### src/rtl/memory_access_arbiter.sv
// memory_access_arbiter: round-robin sharing of one RAM port between instruction fetch and data access.
// Optional MOC timeout abort enabled by defining MEM_TIMEOUT_EN.
module memory_access_arbiter #(
    parameter int ADDR_W         = 32,
    parameter int DATA_W         = 32,
    parameter int TIMEOUT_CYCLES = 16
) (
    input  logic              clk,
    input  logic              reset,
    input  logic              if_req,
    input  logic [ADDR_W-1:0] if_addr,
    output logic              if_ack,
    input  logic              d_req,
    input  logic              d_rw,
    input  logic [1:0]        d_size,
    input  logic [ADDR_W-1:0] d_addr,
    input  logic [DATA_W-1:0] d_wdata,
    output logic              d_ack,
    output logic [DATA_W-1:0] rdata,
    output logic              mem_mov,
    output logic              mem_rw,
    output logic [1:0]        mem_size,
    output logic [ADDR_W-1:0] mem_addr,
    output logic [DATA_W-1:0] mem_wdata,
    input  logic [DATA_W-1:0] mem_rdata,
    input  logic              mem_moc,
    output logic              busy,
    output logic              err
);
    typedef enum logic [1:0] {IDLE, WAIT, RESP} state_t;
    state_t state, state_next;
    logic grant_data, last_data, pick_data, grant, timeout;

    // Data wins when alone or when fetch was served last.
    assign pick_data = d_req & (~if_req | ~last_data);
    assign grant     = (state == IDLE) & (if_req | d_req);
    assign mem_mov   = state == WAIT;
    assign busy      = state != IDLE;
    assign if_ack    = (state == RESP) & ~grant_data;
    assign d_ack     = (state == RESP) & grant_data;

`ifdef MEM_TIMEOUT_EN
    localparam int CW = $clog2(TIMEOUT_CYCLES + 1);
    logic [CW-1:0] cnt;
    logic          err_q;
    assign timeout = (state == WAIT) & ~mem_moc & (cnt == CW'(TIMEOUT_CYCLES - 1));
    assign err     = (state == RESP) & err_q;
    always_ff @(posedge clk) begin
        if (reset) begin
            cnt   <= '0;
            err_q <= 1'b0;
        end else begin
            cnt   <= (state != WAIT) ? '0 : (mem_moc ? cnt : cnt + 1'b1);
            err_q <= (state == WAIT) ? timeout : err_q;
        end
    end
`else
    assign timeout = 1'b0;
    assign err     = 1'b0;
`endif

    always_ff @(posedge clk) begin
        if (reset) state <= IDLE;
        else       state <= state_next;
    end

    always_comb begin
        state_next = IDLE;
        if (state == IDLE)      state_next = grant ? WAIT : IDLE;
        else if (state == WAIT) state_next = (mem_moc | timeout) ? RESP : WAIT;
    end

    always_ff @(posedge clk) begin
        if (reset) begin
            grant_data <= 1'b0;
            last_data  <= 1'b0;
            mem_rw     <= 1'b1;
            mem_size   <= 2'b10;
            mem_addr   <= '0;
            mem_wdata  <= '0;
            rdata      <= '0;
        end else begin
            if (grant) begin
                grant_data <= pick_data;
                last_data  <= pick_data;
                mem_rw     <= pick_data ? d_rw : 1'b1;
                mem_size   <= (pick_data && d_size != 2'b11) ? d_size : 2'b10;
                mem_addr   <= pick_data ? d_addr : if_addr;
                mem_wdata  <= pick_data ? d_wdata : mem_wdata;
            end
            if (state == WAIT && mem_moc && mem_rw) rdata <= mem_rdata;
            else if (timeout)                       rdata <= '0;
        end
    end
endmodule

### config.mk
export PLATFORM = ihp-sg13g2
export DESIGN_NAME = memory_access_arbiter
export DESIGN_NICKNAME = d
export VERILOG_FILES = /design/src/rtl/memory_access_arbiter.sv
export SDC_FILE = /design/constraint.sdc
export NUM_CORES = 1
export LEC_CHECK = 0
export ABC_AREA = 1
export BUFFER_PORTS_ARGS = -buffer_cell sg13g2_buf_2
export CORE_ASPECT_RATIO = 0.9
export CORE_UTILIZATION = 30
export DETAILED_ROUTE_END_ITERATION = 8
export SKIP_CTS_REPAIR_TIMING = 1
export SKIP_LAST_GASP = 1
export SLEW_MARGIN = 20
export SYNTH_ARGS = -nofsm -noshare
export SYNTH_HDL_FRONTEND = slang
export SYNTH_SLANG_ARGS = --single-unit
### constraint.sdc
create_clock -name clk -period 0.9 [get_ports clk]
set_clock_uncertainty 0.05 [all_clocks]
set_input_delay 0.09 -clock clk [delete_from_list [all_inputs] [get_ports clk]]
set_output_delay 0.09 -clock clk [all_outputs]
set_load 0.02 [all_outputs]
# After elaboration in Yosys (flattened, before gate mapping)
# Cells that the tools add are included.
# word_totals
ff_bits	102
inputBits	136
output_inout_bits	104
elab_cells	32
# op_classes
n_eq_ne	3
mux	8
bitwise_logic	8
n_reduce_logical	6
# op_table
cell	count
32-bit 2-to-1 mux	2
2-bit 2-to-1 mux	4
1-bit bitwise AND	4
1-bit logical AND	3
2-bit by 1-bit equality test with 1-bit output, second input constant	1
2-bit equality test, second input constant	1
2-bit zero test	1
1-bit 2-to-1 mux	2
2-bit inequality test, second input constant	1
1-bit inverter	2
1-bit bitwise OR	2
2-bit AND reduction	1
2-bit nonzero test	1

# Longest topological paths before layout
# Gate-level depths: netlist of run 1.
# logic_depth
ltp_word	5
depth_mapped	8
depth_no_buf	6

# Least setup slack after synthesis of run 1
# OpenSTA, ideal clock, no wires.
# synth_path
kind	reg-to-reg
startpoint	register state[0]
endpoint	register rdata[10]
setup_time_ps	128
t_arrival_ps	786
path_slack_ps	-64
path_stages_with_launch	8
path_buffers	1
path_cell_list	dfrbpq_1 inv_2 nor2_2 inv_4 nor2_2 buf_8 nor2_1 nor3_2
# synth_between
elab_chain_cells	3
# synth_lines
element	line	source
start, declared	31	state_t state, state_next;
start signal, assigned	64	else state <= state_next;
2-bit by 1-bit equality test with 1-bit output	-	
via mem_mov	20	output logic mem_mov,
1-bit logical AND (2 in a row)	91	if (state == WAIT && mem_moc && mem_rw) rdata <= mem_rdata;
end signal, assigned	91	
end, declared	19	output logic [DATA_W-1:0] rdata,
# The timed path passes the listed nets, and every way through them passes these cells.
# A chain may end at the register's enable or synchronous reset.

# Worst setup path after layout of run 1
# layout_path
startpoint	register state[1]
endpoint	register rdata[11]
# layout_between
elab_chain_cells	3
# layout_lines
element	line
2-bit by 1-bit equality test with 1-bit output	91
1-bit logical AND (2 in a row)	91
# Every way passes these cells.

==> impl_results.rst, run 1 <==
.. list-table::
   :header-rows: 1

   * - Metric
     - Value
   * - Outcome
     - finished with violations
   * - Failing checks
     - hold timing, fanout limit, setup timing
   * - # diodes
     - 0
   * - Capturing element type of the critical path
     - flop
   * - Mean instance size in the synthesized netlist
     - 15.1 sq um
   * - Die Y
     - 205 microns
   * - Crit path kind
     - reg -> reg
   * - CP Data Arrival Time
     - 1.11 ns
   * - Antenna violations before repair
     - 0
   * - Pre-CTS worst setup slack
     - -0.0892 ns
   * - Tapcells inserted
     - 0
   * - Initial DRC Count
     - 189
   * - FMAX
     - 1010 MHz
   * - Vias in the first global route
     - 5,408
   * - Width of the die
     - 223 microns
   * - Total global routing track utilization
     - 7.03%
   * - Htree depth
     - 4
   * - Initial DRT Pass Iterations
     - 4
   * - Maximum number of pins on one net before global-route repair
     - 17
   * - Power per unit of standard cell area
     - 832 mW/mm^2
   * - Count of mapped cells out of synthesis
     - 636
   * - Fraction of final layout cells with drive strength greater than 1
     - 39.0%
   * - Critical Path Start Type
     - flop
   * - Transition time at the pin with the least slew margin
     - 0.205 ns
   * - Max IR drop VDD
     - 0.0139 V
   * - # clock sinks
     - 102
   * - Number of max-fanout violations in the final report
     - 1
   * - Post-synth design cell area
     - 0.00958 sq mm
   * - Post-synthesis cell type with the largest combined area
     - dfrbpq_1
   * - Sequential area share after synthesis
     - 52.1%
   * - Final WS setup
     - -0.0862 ns
   * - RSZ-0062 raised after global routing
     - yes
   * - Total length of routed wires
     - 27.1 mm
   * - Max Transition Viols Final
     - 0
   * - Core area
     - 0.0312 sq mm
   * - Area share of the leading cell type in the synthesized netlist
     - 52.1%
   * - Post-detailed-route DRC marker count
     - 0
   * - Main synth FF type
     - dfrbpq_1
   * - Cell types with the highest counts after synthesis
     - 135 x nand2_1, 132 x nor2_1, 102 x dfrbpq_1, 37 x nor3_1, 36 x inv_1
   * - Layout Area Growth over Synthesis
     - 71.1%
   * - Count of input and output buffers
     - 238
   * - Final weighted congestion of routability-driven global placement
     - 0.597
   * - Share of the clock period used by the worst path
     - 110%
   * - Count of cell types in the netlist
     - 23
   * - Final setup violation count
     - 94
   * - Count of final hold-check violations
     - 4
   * - Post-detailed-route wirelength per cell
     - 23.5 microns
   * - Count of state elements after synthesis
     - 102
   * - Initial Utilization
     - 30.7%
   * - Main area contributors after synthesis
     - dfrbpq_1 52%, nand2_1 10%, nor2_1 10%, nor3_2 5.1%, nor3_1 3.5%
   * - Clock insertion delay at the later pin of the skew report
     - 0.30 ns
   * - Global-route wire length before repair
     - 36.3 mm
   * - Via-to-Cell Ratio
     - 4.72
   * - Shortest period the worst path allows
     - 0.986 ns
   * - CTS clk-pin slew, worst paths
     - 0.03 ns
   * - Worst Hold Slack
     - -0.00584 ns
   * - Filler Cell Count
     - 1,741
   * - Number of violations of the max-capacitance limit
     - 0
   * - Highest fanout seen on the critical path
     - 8
   * - CTS root buf
     - buf_8
   * - HPWL reported at the end of detailed placement
     - 20.2 mm
   * - Overflow left after global routing
     - 0
   * - Clock tree from TritonCTS
     - done
   * - Nets@finish
     - 1,281
   * - Die area
     - 0.0457 sq mm
   * - Required time of the worst setup path
     - 1.02 ns
   * - Worst-case clock buffer depth
     - 2
   * - Class of the worst hold path
     - in -> reg
   * - Number of buffers created by CTS
     - 17
   * - Number of top-level pins
     - 240
   * - DR vias
     - 5,443
   * - Warning count from the yosys run
     - 1
   * - Number of routed nets with antenna violations
     - 0
   * - Static leakage power
     - 1.08 uW
   * - Standard-cell rows
     - 44
   * - Max-slew headroom at the worst pin
     - 91.8%
   * - Cell with the most instances after synthesis
     - nand2_1
[cell families after synthesis]
group	share of synthesized area [%]
and+or+nand+nor	35.9
DFF	52.1
other	0.151
buffers and inverters	8.16
AOI/OAI and AO/OA	3.65
[layer usage]
layer / wire [microns] / part of all wire [%] / vias to the layer above / track usage (%)
Metal4: 411 / 1.5 / 0 / 0
Metal2: 14600 / 54 / 2373 / 16.0
Metal1: - / - / 3005 / -
Metal5: 0 / 0 / - / 0
Metal3: 12100 / 45 / 65 / 12.5
[sequential cells by signal (all words and copies together) (netlist names)]
| signal | cells |
|---|---|
| rdata | 32 |
| grant_data | 1 |
| state | 2 |
| mem_rw | 1 |
| mem_addr | 32 |
| mem_wdata | 32 |
| mem_size | 2 |
[critical path: stages (launching register included)]
cell	delay (ns)
dfrbpq_2	0.19
buf_1	0.07
nor2_2	0.09
inv_4	0.05
nor2_2	0.11
buf_8	0.12
buf_16	0.08
nor2_1	0.04
nor3_2	0.07
[layout by cell type (no fill, tap or decap), types with 6 or more instances in the layout]
cell type / instances
buf_8: 44
dfrbpq_1: 99
inv_1: 46
nand2_2: 27
tiehi: 102
buf_16: 26
o21ai_1: 34
buf_2: 260
buf_4: 9
nor3_2: 46
nor3_1: 21
nor2b_2: 6
dlygate4sd3_1: 81
buf_1: 33
nor2b_1: 26
nand2_1: 109
nand3_1: 33
nor2_1: 113
nor2_2: 24
[stage by stage]
step	power, uW	util, %	TNS [ns]	area, sq um	std cells
floorplan	8010	-	-2.05	10400	737
global placement	8940	42.3	-3.95	13200	1032
detailed placement	8960	42.3	-5.10	13200	1032
CTS	13100	44.9	-6.44	14000	1059
global route	14200	52.5	-11.15	16400	1153
finish	13600	52.5	-3.91	16400	1153
[final cells by class]
type | instances | area, sq um | share of cell area (%)
clock inverters | 10 | 54.4 | 0.332
multi-input cells | 445 | 4090 | 24.9
repair buffers | 436 | 5520 | 33.7
tie cells | 103 | 748 | 4.56
clock buffers | 17 | 749 | 4.57
inverters | 40 | 236 | 1.44
flip-flops and latches | 102 | 5000 | 30.5
[worst paths after layout]
| path | startpoint | to | slack (ns) | cells past startpoint |
|---|---|---|---|---|
| worst min-delay path | d_addr[25] | mem_addr[25]$_SDFFE_PP0P_ | -0.006 | 4 |
| worst max-delay path | state[1]$_SDFF_PP0_ | rdata[11]$_SDFFE_PP0P_ | -0.09 | 8 |
| worst max register to register | state[1]$_SDFF_PP0_ | rdata[11]$_SDFFE_PP0P_ | -0.09 | 8 |
| worst min register to register | mem_wdata[27]$_SDFFE_PP0P_ | mem_wdata[27]$_SDFFE_PP0P_ | 0.25 | 2 |
[power by group]
| part | internal, uW | total, uW | switching [uW] |
|---|---|---|---|
| clock | 2690 | 4110 | 1420 |
| sequential | 6660 | 6810 | 153 |
| combinational | 1440 | 2730 | 1290 |
Power figures use the tool's default switching activity.
==> run 2: changes to the inputs <==
--- a/config.mk
+++ b/config.mk
@@ -5,9 +5,9 @@
 export SDC_FILE = /design/constraint.sdc
 export NUM_CORES = 1
 export LEC_CHECK = 0
-export ABC_AREA = 1
 export BUFFER_PORTS_ARGS = -buffer_cell sg13g2_buf_2
 export CORE_ASPECT_RATIO = 0.9
+export CORE_MARGIN = 35
 export CORE_UTILIZATION = 30
 export DETAILED_ROUTE_END_ITERATION = 8
 export SKIP_CTS_REPAIR_TIMING = 1
==> run 2 against run 1 <==
  * The run ends with fanout limit, setup timing unresolved
  * Critical path depth fell by 1
  * Design area rose by 3.1%
  * Utilization rose by 1.5 points
  * Sequential power fell by 2%
  * Fmax fell by 7.1%
  * Sequential share of layout area fell by 0.91 points
  * Flip-flop and latch count did not move
  * Critical path type unchanged
==> impl_results.rst, run 2 <==
.. list-table::
   :header-rows: 1

   * - Metric
     - Value
   * - Die Y
     - 239 microns (+17%)
   * - Crit path kind
     - reg -> reg
   * - Initial Utilization
     - 30.6% (-0.12 points)
   * - Maximum number of pins on one net before global-route repair
     - 17 (unchanged)
   * - Standard-cell rows
     - 44 (unchanged)
   * - Max-slew headroom at the worst pin
     - 91.4% (-0.39 points)
   * - Transition time at the pin with the least slew margin
     - 0.215 ns (+0.00988 ns)
   * - Slowest stage cell on the critical path
     - dfrbpq_2
   * - Critical Path Start Type
     - flop
   * - Worst Hold Slack
     - 0.0451 ns (+0.0510 ns)
   * - Metal2 track utilization from global routing
     - 14.4% (-1.5 points)
   * - Fraction of final layout cells with drive strength greater than 1
     - 34.1% (-4.9 points)
   * - CTS root buf
     - buf_8
   * - Htree depth
     - 4 (unchanged)
   * - CTS clk-pin slew, worst paths
     - 0.03 ns (about the same)
   * - Vias in the first global route
     - 5,523 (+2.1%)
   * - Final WS setup
     - -0.161 ns (-0.0752 ns)
   * - Worst setup slack for register-to-register paths
     - -0.16 ns (-0.08 ns)
   * - Util after Layout
     - 54.0% (+1.5 points)
   * - Cell with the most instances after synthesis
     - dfrbpq_1
   * - Final setup violation count
     - 99 (+5.3%)
   * - Buffering stage count on the worst path with inverters included
     - 4 (unchanged)
   * - # diodes
     - 0 (unchanged)
   * - Area used by sequential logic in the layout
     - 0.00500 sq mm (unchanged)
   * - Global-route wire length before repair
     - 43.3 mm (+19%)
   * - Max Transition Viols Final
     - 0 (unchanged)
   * - Required time of the worst setup path
     - 1.03 ns (about the same)
   * - Number of routed nets with antenna violations
     - 0 (unchanged)
   * - Area of the multi-input gates
     - 0.00388 sq mm (-5.3%)
   * - Shortest period the worst path allows
     - 1.06 ns (+0.0752 ns)
   * - Count of state elements after synthesis
     - 102 (unchanged)
   * - Count of final hold-check violations
     - 0 (-4)
   * - Count of input and output buffers
     - 238 (unchanged)
   * - Count of mapped cells out of synthesis
     - 553 (-13%)
   * - Overflow left after global routing
     - 0 (unchanged)
   * - Initial DRT Pass Iterations
     - 5 (+1)
   * - Power per unit of standard cell area
     - 794 mW/mm^2 (-4.6%)
   * - Max IR drop VDD
     - 0.0142 V (+2.7%)
   * - Total global routing track utilization
     - 6.45% (-0.58 points)
   * - Warning count from the yosys run
     - 1 (unchanged)
   * - Filler Cell Count
     - 1,686 (-3.2%)
   * - HPWL reported at the end of detailed placement
     - 26.2 mm (+30%)
   * - Final setup TNS
     - -9.33 ns (-5.41 ns)
   * - Clock insertion delay at the later pin of the skew report
     - 0.30 ns (about the same)
   * - Outcome
     - finished with violations
   * - DR vias
     - 5,807 (+6.7%)
   * - Main synth FF type
     - dfrbpq_1
   * - Largest registers in the final layout
     - mem_addr: 32 flops, mem_wdata: 32 flops, rdata: 32 flops
   * - # clock sinks
     - 102 (unchanged)
   * - Number of violations of the max-capacitance limit
     - 0 (unchanged)
   * - Global routing's busiest layer
     - Metal2
   * - Number of max-fanout violations in the final report
     - 1 (unchanged)
   * - Width of the die
     - 258 microns (+16%)
   * - Main area contributors after synthesis
     - dfrbpq_1 52%, a221oi_1 9.7%, o21ai_1 6.5%, nor2b_1 6.2%, mux2_1 6.1%
   * - Capturing element type of the critical path
     - flop
   * - Share of the clock period used by the worst path
     - 118% (+8.4 points)
   * - Post-synth design cell area
     - 0.00957 sq mm (-0.13%)
   * - Pre-CTS worst setup slack
     - -0.134 ns (-0.0452 ns)
   * - Die area
     - 0.0618 sq mm (+35%)
   * - Metal4 layer usage reported by global route
     - 0% (unchanged)
   * - RSZ-0062 raised after global routing
     - yes
   * - Core area
     - 0.0313 sq mm (+0.26%)
   * - Static leakage power
     - 1.07 uW (-0.94%)
   * - Leading cell types in the layout, fill and taps excluded
     - 266 x buf_2, 102 x tiehi, 100 x dlygate4sd3_1
   * - Max stage delay on crit path
     - 0.19 ns (about the same)
   * - Final weighted congestion of routability-driven global placement
     - 0.591 (-1.1%)
   * - FMAX
     - 942 MHz (-7.1%)
   * - Crit-path leading delay family
     - buffers and inverters
   * - Nets@finish
     - 1,232 (-3.8%)
   * - Class of the worst hold path
     - in -> reg
   * - Area share of the leading cell type in the synthesized netlist
     - 52.2% (+0.069 points)
   * - Worst-case clock buffer depth
     - 2 (unchanged)
   * - Leading cell type in the layout, fill and taps excluded
     - buf_2
   * - Number of buffers created by CTS
     - 17 (unchanged)
   * - Sequential area share after synthesis
     - 52.2% (+0.069 points)
   * - Antenna violations before repair
     - 0 (unchanged)
   * - Initial DRC Count
     - 320 (+69%)
   * - Post-synthesis cell type with the largest combined area
     - dfrbpq_1
   * - Critical-path cell list
     - nor2_2, inv_2, buf_2, nor3_2, buf_8, buf_16, mux2_1
   * - Layout Area Growth over Synthesis
     - 76.6%
   * - Number of top-level pins
     - 240 (unchanged)
   * - Count of cell types in the netlist
     - 26 (+13%)
   * - Highest fanout seen on the critical path
     - 8 (unchanged)
   * - CP Data Arrival Time
     - 1.19 ns (+0.08 ns)
   * - Total length of routed wires
     - 33.8 mm (+25%)
   * - Metal3 Track Usage GR
     - 11.6% (-0.90 points)
   * - Clock tree from TritonCTS
     - done
   * - Cell types with the highest counts after synthesis
     - 102 x dfrbpq_1, 69 x o21ai_1, 65 x nor2b_1, 64 x a221oi_1, 46 x buf_1
   * - Tapcells inserted
     - 0 (unchanged)
   * - Post-detailed-route DRC marker count
     - 0 (unchanged)
   * - Post-detailed-route wirelength per cell
     - 30.6 microns (+30%)
   * - Mean instance size in the synthesized netlist
     - 17.3 sq um (+15%)
   * - Via-to-Cell Ratio
     - 5.26 (+11%)
   * - Failing checks
     - fanout limit, setup timing
run 2: changes by cell type after synthesis, moves of 34 or more:
cell / change
nand2_1: -132
a221oi_1: +64
nor3_1: -34
and2_1: +34
o21ai_1: +35
nor2_1: -131
run 2: per-layer routing:
metal,vias to the layer above,wire length (microns),share of wire [%]
Metal5,-,63,0.19
Metal3,169,15500,46
Metal4,6,905,2.7
Metal2,2581,17300,51
Metal1,3051,-,-
run 2: tightest hold or removal path, delay by kind of cell:
kind | cells | cell delay [ns]
AO/OA/AOI/OAI | 1 | 0.03
buffers and inverters | 2 | 0.24
run 2: where the power goes:
group	total, uW	switching [uW]	internal (uW)
registers	6670	113	6560
clock network	4090	1390	2690
logic	2670	1160	1510
total	13400	2660	10800
run 2: through the flow:
step           area (sq um)  cells  total power (uW)
4_1_cts               14400    984             12900
2_1_floorplan         10400    654              7720
5_1_grt               16900   1104             13900
3_5_place_dp          13500    957              8730
3_3_place_gp          13500    957              8710
6_report              16900   1104             13400
run 2: final timing paths:
check / startpoint / to / depth (start not counted)
max: state[1]$_SDFF_PP0_ / mem_wdata[16]$_SDFFE_PP0P_ / 7
min: reset / state[0]$_SDFF_PP0_ / 3
max reg2reg: state[1]$_SDFF_PP0_ / mem_wdata[16]$_SDFFE_PP0P_ / 7
min reg2reg: mem_addr[12]$_SDFFE_PP0P_ / mem_addr[12]$_SDFFE_PP0P_ / 2
run 2: kinds of logic (layout without fill, tap and decap cells):
group | count (synthesis) | in the layout | share of synthesized area, %
simple gates | 147 | 147 | 14.0
compound gates | 169 | 169 | 19.7
mux | 32 | 32 | 6.07
other cells | 2 | 103 | 0.152
buf+inv | 101 | 551 | 7.87
flops | 102 | 102 | 52.2
run 2: cell type report:
class / instances / share of cell area, %
clock inverter: 10 / 0.322
inverter: 40 / 1.38
sequential: 102 / 29.6
tie: 103 / 4.42
timing repair buffer: 484 / 36.9
multi-input combinational: 348 / 22.9
clock buffer: 17 / 4.43
